$ cat src/rtl/pwm_capture.sv
// pwm_capture: measures high time and period of an asynchronous pulse train.
// Optional glitch filter on the synchronized input: PWM_CAPTURE_FILTER_EN.
module pwm_capture #(
    parameter int W          = 20,
    parameter int TIMEOUT    = 1000000,
    parameter int FILTER_LEN = 4
) (
    input  logic         clock,
    input  logic         reset,
    input  logic         pwm_in,
    output logic         valid,
    output logic [W-1:0] high_cycles,
    output logic [W-1:0] period_cycles,
    output logic         stuck_high,
    output logic         stuck_low
);

    typedef enum logic [1:0] {
        WAIT_RISE = 2'd0,
        HIGH      = 2'd1,
        LOW       = 2'd2
    } state_t;

    localparam logic [W-1:0] TMO = W'(TIMEOUT);

    if (TIMEOUT < 2) begin : g_bad_timeout
        $error("pwm_capture: TIMEOUT must be at least 2");
    end
    if (FILTER_LEN < 2 || FILTER_LEN > 255) begin : g_bad_filter
        $error("pwm_capture: FILTER_LEN must be in 2..255");
    end

    state_t       state_q;
    state_t       state_d;
    logic         s1;
    logic         s2;
    logic         s3;
    logic         lvl;
    logic         rise;
    logic         fall;
    logic [W-1:0] cnt;
    logic [W-1:0] hi_latch;
    logic         tmo_hit;
    logic         cap;
    logic         lat;
    logic         tmo;

`ifdef PWM_CAPTURE_FILTER_EN
    logic       flt;
    logic [7:0] fcnt;

    // Level only follows s2 after FILTER_LEN consecutive differing cycles.
    always_ff @(posedge clock) begin
        if (reset) begin
            flt  <= 1'b0;
            fcnt <= 8'd0;
        end else if (s2 == flt) begin
            fcnt <= 8'd0;
        end else if (fcnt == 8'(FILTER_LEN - 1)) begin
            flt  <= s2;
            fcnt <= 8'd0;
        end else begin
            fcnt <= fcnt + 8'd1;
        end
    end

    assign lvl = flt;
`else
    assign lvl = s2;
`endif

    assign rise    = lvl & ~s3;
    assign fall    = ~lvl & s3;
    assign tmo_hit = (cnt == TMO) && !rise && !fall;

    // State register.
    always_ff @(posedge clock) begin
        if (reset) begin
            state_q <= WAIT_RISE;
        end else begin
            state_q <= state_d;
        end
    end

    // Next state plus capture, latch and timeout decisions.
    always_comb begin
        state_d = state_q;
        cap     = 1'b0;
        lat     = 1'b0;
        tmo     = 1'b0;
        unique case (state_q)
            WAIT_RISE: begin
                if (rise) begin
                    state_d = HIGH;
                end else if (tmo_hit) begin
                    tmo = 1'b1;
                end
            end
            HIGH: begin
                if (fall) begin
                    lat     = 1'b1;
                    state_d = LOW;
                end else if (rise) begin
                    cap     = 1'b1;
                    state_d = HIGH;
                end else if (tmo_hit) begin
                    tmo     = 1'b1;
                    state_d = WAIT_RISE;
                end
            end
            LOW: begin
                if (rise) begin
                    cap     = 1'b1;
                    state_d = HIGH;
                end else if (tmo_hit) begin
                    tmo     = 1'b1;
                    state_d = WAIT_RISE;
                end
            end
            default: state_d = WAIT_RISE;
        endcase
    end

    // Synchronizer, cycle counter, measurement and stuck-flag registers.
    always_ff @(posedge clock) begin
        if (reset) begin
            s1            <= 1'b0;
            s2            <= 1'b0;
            s3            <= 1'b0;
            cnt           <= '0;
            hi_latch      <= '0;
            valid         <= 1'b0;
            high_cycles   <= '0;
            period_cycles <= '0;
            stuck_high    <= 1'b0;
            stuck_low     <= 1'b0;
        end else begin
            s1    <= pwm_in;
            s2    <= s1;
            s3    <= lvl;
            cnt   <= rise ? W'(1) : cnt + W'(1);
            valid <= cap;
            if (lat) begin
                hi_latch <= cnt;
            end
            if (cap) begin
                high_cycles   <= hi_latch;
                period_cycles <= cnt;
            end
            if (rise || fall) begin
                stuck_high <= 1'b0;
                stuck_low  <= 1'b0;
            end else if (tmo) begin
                stuck_high <= lvl;
                stuck_low  <= ~lvl;
            end
        end
    end

endmodule

$ cat config.mk
export PLATFORM = asap7
export DESIGN_NAME = pwm_capture
export DESIGN_NICKNAME = d
export VERILOG_FILES = /design/src/rtl/pwm_capture.sv
export SDC_FILE = /design/constraint.sdc
export NUM_CORES = 1
export LEC_CHECK = 0
export BUFFER_PORTS_ARGS = -buffer_cell BUFx3_ASAP7_75t_R
export CAP_MARGIN = 20
export CORE_MARGIN = 0.75
export CORE_UTILIZATION = 53
export CORNER = BC
export DETAILED_ROUTE_END_ITERATION = 10
export GPL_TIMING_DRIVEN = 0
export HOLD_SLACK_MARGIN = 5.0
export PLACE_DENSITY = 0.78
export SLEW_MARGIN = 0
export SYNTH_ARGS = -nofsm -noshare
export SYNTH_HDL_FRONTEND = slang
export SYNTH_SLANG_ARGS = --single-unit
$ cat constraint.sdc
# times in ps, capacitances in fF
create_clock -name clock -period 170 [get_ports clock]
set_input_delay 51 -clock clock [delete_from_list [all_inputs] [get_ports clock]]
set_output_delay 51 -clock clock [all_outputs]
set_load 1 [all_outputs]
Yosys cells after proc, flatten, opt, wreduce, memory -nomap -nowiden --
Cells that the tools add are included.
Cells by class: bitwise logic cells 4, muxes and demuxes 15, eq/ne operators 4, reductions and logical operators 9, add/sub/neg operators 1
Operator list (number):
- adder 20 x 1 -> 20 bit (second input constant) | 1
- == test 20 bit (second input constant) | 1
- two-way mux 1 bit | 8
- two-way mux 2 bit | 4
- case mux 2 bit (3 select lines) | 1
- OR reduction 2 bit | 3
- case mux 1 bit (2 select lines) | 2
- bitwise AND 1 bit | 2
- == test 2 x 1 -> 1 bit (second input constant) | 1
- == test 2 bit (second input constant) | 1
- logical AND 1 bit | 2
- logical NOT 1 bit | 2
- logical NOT 2 bit | 1
- inequality test 2 bit (second input constant) | 1
- inverter 1 bit | 2
- logical OR 1 bit | 1
Storage, ports and cells: output and inout port bits 43, flip-flop bits (word level) 88

Logic depth before layout (Yosys ltp) --
Gate-level depths: netlist of run 1.
depth after elaboration 9, gate-level depth with buffers 7, mapped depth without buffers 4

Worst setup path before layout of run 1 --
Ideal clock, no wire load.
kind flip-flop to flip-flop, from register cnt[2], to register cnt[12], setup time 15.2 ps, data arrival time 173.6 ps, data required time 154.8 ps, stages on the path, launching flop included 7, setup slack -18.8 ps, path through DFFHQNx1 OR4x1 BUFx6f OR5x1 BUFx3 OAI21x1 OA211x2
On the way: longest elaborated chain between the ends 1
Ends and longest elaborated chain:
- from (decl) | RTL line 41 | logic [W-1:0] cnt;
- from (signal assigned) | RTL line 141 | cnt <= rise ? W'(1) : cnt + W'(1);
- adder 20 x 1 -> 20 bit | RTL line 141
No other way between the ends. A chain may end at the register's enable or synchronous reset.

Worst setup path after layout of run 1 --
from register cnt[5], to register cnt[13]
Same word-level chain as after synthesis.

==> impl_results.md, run 1 <==
- Routed WL per cell: 1.71 µm
- Worst Reg-to-Reg Cells: 6
- Failing checks: negative setup slack
- Largest family of logic cells by synthesized area: simple AND/OR/NAND/NOR gates
- Yosys reg bits: 88
- Post-Syn Area per Cell: 0.133 µm²
- Vias: 3703
- Routability Congestion: about 0.54
- Clock Skew: 4.10 ps
- Reg2reg start: cnt[5]
- Vias per inst: 6.55
- Critical Path End: cnt[13]
- Clock sink total: between 80 and 90
- Root Driver: BUFx2
- Final hold viol count: 0
- Max Cap Violations: 0
- Synthesized area: 54.1 µm²
- Layout Cells excl Fill: around 570
- Post-synthesis sequential area ratio: a little under half
- Worst EP required: 210 ps
- Commonest non-fill, non-tap cell in the layout: DFFHQNx1
- Std-Cell Rows: 37
- Setup CP Type: flip-flop to flip-flop
- Final wirelength: 964 µm
- R2r setup slk: -9 ps
- CP Data Arrival Time: 219 ps
- Inst Count DP: approximately 530
- Min cycle time layout: 179 ps
- P_sw: around 310 µW
- Maximum clock rate: 5580 MHz
- Starting density of the core: 53.6%
- Xor/xnor share of the synthesized area: 1.48%
- Gr usage total: a little under 9%
- Area Overhead vs Synth: 22.3%
- Hpwl dp: between 600 and 700 µm
- Worst-Margin Slew: about 46 ps
- TritonCTS Buffers: 9
- Startpoint Class: flip-flop
- Switch share: 23.7%
- Initial drt markers: 91
- # diodes: 0
- Port Buf Inserts: 44
- Synth warnings: 1
- Final setup viols: 17
- Max Slew Vio Count: 0
- Die Area: between 100 and 150 µm²
- Vias in the first global route: ~3500
- FF-to-FF End: cnt[13]
- Die height: roughly 12 µm
- Worst-path fanout max: 5
- Largest net degree at the start of global routing: 15
- RSZ-0062 raised after global routing: yes
- Htree depth: 3
- Tcrit/Tclk final: 106%
- Ratio of cells with drive above 1 in the final layout: 46.2%
- Die W: 11.6 µm
- Slew headroom: 85.6%
- GRT Residual Overflow: 0
- CTS tree: done
- Adder-Cell Fraction of Synth Area: 0%
- Power share of the combinational group: 6.5%
- Leak Pwr: 50.5 nW
- Power Internal: 986 µW
- Critical Path Start: cnt[5]
- Max VDD drop: 8.28 mV
- Clock insertion delay at the later pin of the skew report: slightly below 50 ps
- Commonest non-fill, non-tap cells in the layout: DFFHQNx1, BUFx3, INVx1
- Final net count: around 490
- Hold Crit Class: input pin to flip-flop
- Post-route setup TNS: -47.6 ps
- Compound-gate portion of the synthesized area: around a fifth
- Final worst slack: -9.36 ps
- Fraction of the mapped netlist area in simple logic gates: 20.5%
- Global-route wire length before repair: ~1.6 mm
- Top-level I/O count: 46
- CP endpoint kind: flip-flop
- Remaining antenna violation count after routing: 0
- Status: finished with violations
- Library cells used by synthesis: 27
- Cells after synthesis: 408
- Synth Net Count: 411
- CTS max path bufs: 2
- Clock slew at reported path FFs: between 20 and 30 ps
- Setup WS pre-CTS: -19.5 ps
- Share of power burned in registers: 61.6%
- Drt drc: 0
- TritonRoute pass-1 iters: 3
- Core area: roughly 100 µm²
- Pwr Density: between 15000 and 20000 nW/µm²
- Clock Power Share: 31.8%
## kinds of logic (layout without fill, tap and decap cells)
logic type	after synthesis	count (layout)
AO/OA/AOI/OAI	88	88
AND/OR/NAND/NOR	122	122
buffers and inverters	105	188
flip-flops	88	88
XOR/XNOR	5	5
## layout make-up
| type | count | area (µm²) |
|---|---|---|
| buffer | 30 | 3.57 |
| tap | 74 | 2.16 |
| inverter | 71 | 3.19 |
| timing repair buffer | 71 | 6.52 |
| multi-input combinational | 215 | 23.6 |
| sequential | 88 | 25.8 |
| fill | 531 | 34.7 |
| clock buffer | 14 | 1.22 |
| clock inverter | 2 | 0.146 |
## what timing repair did
| item | CTS | global route |
|---|---|---|
| endpoints found under the setup margin | 73 | 73 |
| gates cloned | 3 | 2 |
| hold buffers | 0 | 0 |
| pin swaps | 2 | 14 |
| setup buffers | 12 | 10 |
| resized for setup | 25 | 28 |
## metal layers
metal	vias to the layer above	routed length, µm	global-route usage [%]
M7	-	0	0
M6	0	0	0
M5	0	31	3.62
M4	37	76	2.28
M3	190	457	17.0
M2	1971	400	21.0
M1	1505	-	-
## registers in the layout (all words and copies together), names as in the netlist
name / cells
cnt: 20
hi_latch: 20
high_cycles: 20
lvl: 1
period_cycles: 20
s1: 1
s3: 1
state_q: 2
stuck_high: 1
stuck_low: 1
valid: 1
## metrics by stage
stage / utilization (%) / area [µm²] / hold WS (ps) / power, mW
after floorplan: - / 54.6 / 32.7 / 0.889
after global placement: 60.1 / 60.6 / 32.9 / 0.904
after detailed placement: 60.1 / 60.6 / 33.3 / 0.905
after CTS: 63.7 / 64.2 / 8.86 / 1.30
after global routing: 65.6 / 66.2 / 6.08 / 1.32
final: 65.6 / 66.2 / 9.97 / 1.29
## worst max-delay path, stage by stage (launching register included)
cell and delay, ps:
DFFHQNx1 38, BUFx3 17, OR4x1 34, OR5x1 35
BUFx3 17, OAI21x1 8, OA211x2 20
## power groups by stage
stage	logic, mW	registers (mW)	clock network [mW]
after CTS	0.0849	0.796	0.415
after global routing	0.0878	0.798	0.435
final	0.0842	0.797	0.412
after global placement	0.0755	0.829	0
after floorplan	0.0603	0.828	0
after detailed placement	0.0762	0.829	0
## synth_stat cells
master,n,area [µm²]
AND2x2,7,0.612
AND3x1,12,1.05
AND4x1,5,0.510
AND5x1,4,0.467
AO21x1,5,0.437
AO31x2,3,0.700
AO32x1,2,0.233
AOI21x1,3,0.350
AOI221x1,1,0.204
BUFx2,21,1.53
BUFx3,9,0.787
BUFx6f,4,0.583
DFFHQNx1,88,25.7
INVx1,71,3.11
NAND2x1,64,5.60
NAND3x1,1,0.160
NOR2x1,5,0.437
OA211x2,66,7.70
OA21x2,1,0.102
OAI21x1,7,0.816
OR2x2,4,0.350
OR2x4,1,0.117
OR3x1,10,0.875
OR4x1,8,0.816
OR5x1,1,0.117
XNOR2x2,3,0.481
XOR2x2,2,0.321
## worst min path at each step
stage / start / endpoint / slack (ps) / cells after the start
global route: pwm_in / s1 / 6 / 2
global placement: s1 / lvl / 33 / 1
detailed placement: s1 / lvl / 33 / 1
finish: pwm_in / s1 / 10 / 2
CTS: pwm_in / s1 / 9 / 2
floorplan: s1 / lvl / 33 / 1
Power figures use the tool's default switching activity.
==> run 2, diff against run 1 <==
==> constraint.sdc (replaced) <==
# times in ps, capacitances in fF
create_clock -name clock -period 170 [get_ports clock]
set_input_delay 8.5 -clock clock [delete_from_list [all_inputs] [get_ports clock]]
set_output_delay 8.5 -clock clock [all_outputs]
set_load 1 [all_outputs]
==> run 2 against run 1 <==
Via count up 0.27%. Total power up 0.29%. The flow still finishes with violations (negative setup slack). Flip-flop and latch count unchanged. Design area up 0.75%. First-iteration DRC count down 13%. Largest cell class unchanged. Fmax up 0.33%. Die area unchanged. Worst hold slack better by 3.9 ps. Sequential share of layout area down 0.29 points.
==> impl_results.md, run 2 (same netlist as run 1, synthesis figures left out) <==
- Worst-Margin Slew: 45.6 ps (was 45.9 ps)
- Layout Cells excl Fill: 572 (was 565)
- Share of power burned in registers: 61.5% (was 61.6%)
- Routability Congestion: 0.542 (unchanged)
- Pwr Density: 19400 nW/µm² (was 19500 nW/µm²)
- Setup WS pre-CTS: -19.5 ps (unchanged)
- Global-route wire length before repair: 1.58 mm (was 1.57 mm)
- P_sw: 307 µW (was 306 µW)
- RSZ-0062 raised after global routing: yes (unchanged)
- Power share of the combinational group: 6.8% (was 6.5%)
- Drt drc: 0 (unchanged)
- Inst Count DP: 526 (unchanged)
- CP Cell Sequence: BUFx3, OR4x1, OR5x1, BUFx3, OAI21x1, OA211x2 (unchanged)
- Final worst slack: -8.76 ps (was -9.36 ps)
- Max Cap Violations: 0 (unchanged)
- # diodes: 0 (unchanged)
- Clock Power Share: 31.7% (was 31.8%)
- Vias: 3713 (was 3703)
- CP Data Arrival Time: 218 ps (was 219 ps)
- Max Slew Vio Count: 0 (unchanged)
- Setup CP Type: flip-flop to flip-flop (unchanged)
- Top-level I/O count: 46 (unchanged)
- Max VDD drop: 8.34 mV (was 8.28 mV)
- Clock sink total: 88 (unchanged)
- Ratio of cells with drive above 1 in the final layout: 47.0% (was 46.2%)
- Switch share: 23.7% (about the same)
- Slew headroom: 85.8% (was 85.6%)
- Leak Pwr: 50.7 nW (was 50.5 nW)
- Layout Utilization: 66.1% (was 65.6%)
- Area Overhead vs Synth: 23.2% (was 22.3%)
- Initial drt markers: 79 (was 91)
- Die W: 11.6 µm (unchanged)
- Maximum clock rate: 5590 MHz (was 5580 MHz)
- TritonRoute pass-1 iters: 3 (unchanged)
- Commonest non-fill, non-tap cell in the layout: DFFHQNx1 (unchanged)
- Root Driver: BUFx2 (unchanged)
- Largest net degree at the start of global routing: 15 (unchanged)
- Port Buf Inserts: 44 (unchanged)
- FF/Latch Area: 25.8 µm² (unchanged)
- CTS max path bufs: 2 (unchanged)
- Htree depth: 3 (unchanged)
- Die Area: 135 µm² (unchanged)
- Std-Cell Rows: 37 (unchanged)
- # fillers: 535 (was 531)
- Gr usage total: 8.95% (was 8.92%)
- Hold Crit Class: input pin to flip-flop (unchanged)
- Die height: 11.6 µm (unchanged)
- Final net count: 496 (was 489)
- CP dominant cell by count: BUFx3 (unchanged)
- M4 wire length: 77 µm (was 76 µm)
- CP delay by family, top: simple AND/OR/NAND/NOR gates (unchanged)
- Clock Skew: 4.30 ps (was 4.10 ps)
- CTS tree: done (unchanged)
- Routed WL per cell: 1.68 µm (was 1.71 µm)
- WP depth: 6 (unchanged)
- Power Internal: 989 µW (was 986 µW)
- Hpwl dp: 657 µm (unchanged)
- Clock slew at reported path FFs: 29 ps (about the same)
- Pwr Total: 1.30 mW (was 1.29 mW)
- Tcrit/Tclk final: 105% (was 106%)
- Core area: 101 µm² (unchanged)
- Final setup viols: 15 (was 17)
- Startpoint Class: flip-flop (unchanged)
- Top layer in use: M5 (unchanged)
- Commonest non-fill, non-tap cells in the layout: DFFHQNx1, BUFx3, INVx1 (unchanged)
- Min cycle time layout: 179 ps (about the same)
- Critical path's largest stage delay: 38 ps (about the same)
- Worst EP required: 210 ps (about the same)
- WP buf/inv: 2 (unchanged)
- Slowest-stage cell, CP: DFFHQNx1 (unchanged)
- Multi-input gate area: 23.6 µm² (unchanged)
- Hold Crit Depth: 6 (was 2)
- Final wirelength: 963 µm (was 964 µm)
- DR WL M3: 459 µm (was 457 µm)
- Final hold viol count: 0 (unchanged)
- Remaining antenna violation count after routing: 0 (unchanged)
- Clock insertion delay at the later pin of the skew report: 48 ps (about the same)
- Failing checks: negative setup slack (unchanged)
- CP endpoint kind: flip-flop (unchanged)
- Wl on M2: 396 µm (was 400 µm)
- GRT Residual Overflow: 0 (unchanged)
- Post-route setup TNS: -44.8 ps (was -47.6 ps)
- Vias in the first global route: 3475 (was 3459)
- Vias per inst: 6.49 (was 6.55)
- TritonCTS Buffers: 9 (unchanged)
- Status: finished with violations (unchanged)
- Worst-path fanout max: 5 (unchanged)
- Starting density of the core: 53.6% (unchanged)
- Worst Reg-to-Reg Cells: 6 (unchanged)
run 2: changes by cell type in the layout (fill, tap and decap cells not counted), sizes merged:
cell | before | now
BUF | 115 | 122
run 2: metal layers:
layer / track usage [%] / up-vias
M4: 2.31 / 36
M7: 0 / -
M6: 0 / 0
M5: 3.56 / 0
M2: 21.0 / 1967
M1: - / 1519
M3: 17.2 / 191
run 2: timing repair:
item / 4_1_cts / 5_1_grt
setup buffers: 12 / 9
gates cloned: 3 / 2
resized for setup: 25 / 28
hold buffers: 8 / 0
endpoints found under the setup margin: 73 / 71
hold endpoints to repair: 5 / 0
pin swaps: 2 / 14
run 2: power by group through the flow:
stage	logic, mW	clock network, mW	registers [mW]
floorplan	0.0603	0	0.828
global placement	0.0755	0	0.829
detailed placement	0.0762	0	0.829
CTS	0.0889	0.415	0.796
global route	0.0919	0.435	0.798
finish	0.0881	0.411	0.797
run 2: final timing paths:
kind                            startpoint    endpoint  slack [ps]
worst max-delay path                cnt[5]     cnt[13]          -9
worst max register to register      cnt[5]     cnt[13]          -9
worst min-delay path                 reset  state_q[0]          14
worst min register to register          s1         lvl          34
run 2: final cells by class:
type,count,share of cell area (%)
buffer,30,5.36
clock buffer,14,1.84
clock inverter,2,0.219
inverter,71,4.79
multi-input combinational,215,35.4
sequential,88,38.7
tap,74,3.24
timing repair buffer,78,10.5
run 2: through the flow:
stage | cell area [µm²] | hold slack, ps
2_1_floorplan | 54.6 | 10.7
6_report | 66.7 | 13.9
4_1_cts | 64.8 | 13.3
3_3_place_gp | 60.6 | 21.4
5_1_grt | 66.7 | 10.7
3_5_place_dp | 60.6 | 21.5
run 2: worst register-to-register path: cells and delay by family (launching register included):
family	cells	stage delay, ps
and+or+nand+nor	2	70
DFF	1	38
AOI/OAI and AO/OA	2	29
buffers and inverters	2	34
==> run 3, diff against run 2 <==
--- a/config.mk
+++ b/config.mk
@@ -7,13 +7,13 @@
 export LEC_CHECK = 0
 export BUFFER_PORTS_ARGS = -buffer_cell BUFx3_ASAP7_75t_R
 export CAP_MARGIN = 20
-export CORE_MARGIN = 0.75
 export CORE_UTILIZATION = 53
 export CORNER = BC
 export DETAILED_ROUTE_END_ITERATION = 10
 export GPL_TIMING_DRIVEN = 0
 export HOLD_SLACK_MARGIN = 5.0
 export PLACE_DENSITY = 0.78
+export REMOVE_ABC_BUFFERS = 1
 export SLEW_MARGIN = 0
 export SYNTH_ARGS = -nofsm -noshare
 export SYNTH_HDL_FRONTEND = slang
==> run 3 against run 2 <==
The flow still finishes with violations (negative setup slack). Final cell count down 3.8%. Fmax up 2.9%. Design area down 3.0%. Total power up 7.6%. Sequential share of layout area up 1.4 points. Worst setup slack better by 5.1 ps. Flip-flop and latch count unchanged. Utilization down 1.6 points. Global-route usage down 1.4 points. Critical path type unchanged. Largest cell class unchanged. Highest routed layer unchanged.
==> impl_results.md, run 3 (same netlist as run 1, synthesis figures left out) <==
- Status: finished with violations (unchanged)
- Failing checks: negative setup slack (unchanged)
- CTS tree: done (unchanged)
- Slowest-stage cell, CP: DFFHQNx2 (was DFFHQNx1)
- Global-route wire length before repair: 1.48 mm (was 1.58 mm)
- Port Buf Inserts: 45 (was 44)
- Worst-path fanout max: 16 (was 5)
- Clock Skew: 4.43 ps (was 4.30 ps)
- Htree depth: 3 (unchanged)
- # diodes: 0 (unchanged)
- Vias: 3606 (was 3713)
- Pwr Total: 1.39 mW (was 1.30 mW)
- Tcrit/Tclk final: 102% (was 105%)
- WHS: 12.0 ps (was 13.9 ps)
- Final worst slack: -3.66 ps (was -8.76 ps)
- Std-Cell Rows: 37 (unchanged)
- Maximum clock rate: 5760 MHz (was 5590 MHz)
- Clock slew at reported path FFs: 31 ps (was 29 ps)
- CP Data Arrival Time: 214 ps (was 218 ps)
- Drt drc: 0 (unchanged)
- Pwr Density: 21600 nW/µm² (was 19400 nW/µm²)
- Leak Pwr: 48.2 nW (was 50.7 nW)
- Final setup viols: 21 (was 15)
- Initial drt markers: 135 (was 79)
- Area Overhead vs Synth: 19.5% (was 23.2%)
- Startpoint Class: flip-flop (unchanged)
- Setup CP Type: flip-flop to flip-flop (unchanged)
- M4 wire length: 71 µm (was 77 µm)
- Die W: 12.1 µm (was 11.6 µm)
- CP Cell Sequence: INVx1, OR4x2, BUFx10, NAND2x1, OA211x2 (was BUFx3, OR4x1, OR5x1, BUFx3, OAI21x1, OA211x2)
- Vias per inst: 6.56 (was 6.49)
- Hold Crit Class: input pin to flip-flop (unchanged)
- Remaining antenna violation count after routing: 0 (unchanged)
- Die height: 12.1 µm (was 11.6 µm)
- Largest net degree at the start of global routing: 32 (was 15)
- Hpwl dp: 564 µm (was 657 µm)
- Post-route setup TNS: -30.9 ps (was -44.8 ps)
- Vias in the first global route: 3247 (was 3475)
- Final wirelength: 901 µm (was 963 µm)
- Critical path's largest stage delay: 52 ps (was 38 ps)
- Routed WL per cell: 1.64 µm (was 1.68 µm)
- Commonest non-fill, non-tap cell in the layout: DFFHQNx1 (unchanged)
- Wl on M2: 361 µm (was 396 µm)
- Ratio of cells with drive above 1 in the final layout: 44.7% (was 47.0%)
- Clock insertion delay at the later pin of the skew report: 49 ps (was 48 ps)
- Gr usage total: 7.60% (was 8.95%)
- Clock sink total: 88 (unchanged)
- Slew headroom: 85.8% (about the same)
- Commonest non-fill, non-tap cells in the layout: DFFHQNx1, INVx1, OA211x2, BUFx3, NAND2x1 (was DFFHQNx1, BUFx3, INVx1)
- Worst-Margin Slew: 45.6 ps (about the same)
- Final net count: 474 (was 496)
- DP Area: 58.7 µm² (was 60.6 µm²)
- Die Area: 147 µm² (was 135 µm²)
- RSZ-0062 raised after global routing: yes (unchanged)
- CTS max path bufs: 2 (unchanged)
- Worst EP required: 210 ps (about the same)
- TritonCTS Buffers: 9 (unchanged)
- DR WL M3: 435 µm (was 459 µm)
- GRT Residual Overflow: 0 (unchanged)
- Top-level I/O count: 46 (unchanged)
- Core area: 100 µm² (was 101 µm²)
- Starting density of the core: 53.9% (was 53.6%)
- CP endpoint kind: flip-flop (unchanged)
- Min cycle time layout: 174 ps (was 179 ps)
- Max VDD drop: 7.17 mV (was 8.34 mV)
- TritonRoute pass-1 iters: 4 (was 3)
- Post-route cell area: 64.7 µm² (was 66.7 µm²)
- Routability Congestion: 0.516 (was 0.542)
- Root Driver: BUFx2 (unchanged)
- Max Cap Violations: 0 (unchanged)
- Max Slew Vio Count: 0 (unchanged)
- Final hold viol count: 0 (unchanged)
run 3: changes by cell type in the layout (fill, tap and decap cells not counted), sizes merged:
cell and change:
AND3 +1, BUF -24, OA21 +1
run 3: worst paths after layout:
check | startpoint | to | slack [ps] | cells after the start
worst max-delay path | state_q[1] | hi_latch[12] | -4 | 5
worst min-delay path | reset | state_q[0] | 12 | 6
worst max register to register | state_q[1] | hi_latch[12] | -4 | 5
worst min register to register | s1 | lvl | 33 | 1
run 3: worst max-delay path, delay by kind of cell (launching register included):
family | cells | cell delay (ps)
flops | 1 | 52
simple gates | 2 | 49
buf+inv | 2 | 38
compound gates | 1 | 20
run 3: layer usage:
layer  vias to the layer above  global-route usage [%]  share of wire [%]
M1                        1479                       -                  -
M7                           -                       0                  0
M4                          37                    2.30                7.9
M5                           0                    3.07                3.6
M2                        1899                    16.7                 40
M3                         191                    15.1                 48
M6                           0                       0                  0
run 3: repair_timing:
| action | CTS | global route |
|---|---|---|
| hold endpoints to repair | 5 | 0 |
| gates resized for setup | 26 | 7 |
| hold buffers | 8 | 0 |
| setup endpoints to repair | 77 | 60 |
| pin swaps | 6 | 6 |
| cloned | 2 | 0 |
| setup buffers | 22 | 3 |
run 3: layout make-up:
class	instances	area (µm²)
multi-input cells	217	23.4
repair buffers	84	8.28
clock buffers	14	1.68
fillers	485	35.7
flip-flops and latches	88	25.9
clock inverters	2	0.175
inverters	71	3.13
well taps	74	2.16
run 3: per-stage QoR:
step,util (%),setup slack (ps),cells
global route,64.5,-6.70,550
global placement,57.1,-199,493
finish,64.5,-3.66,550
detailed placement,58.5,-54.7,499
CTS,63.9,-4.04,547
floorplan,-,-161,374
run 3: power breakdown:
group / switching, mW / internal, mW
registers: 0.00534 / 0.793
logic: 0.0422 / 0.0432
clock network: 0.272 / 0.240
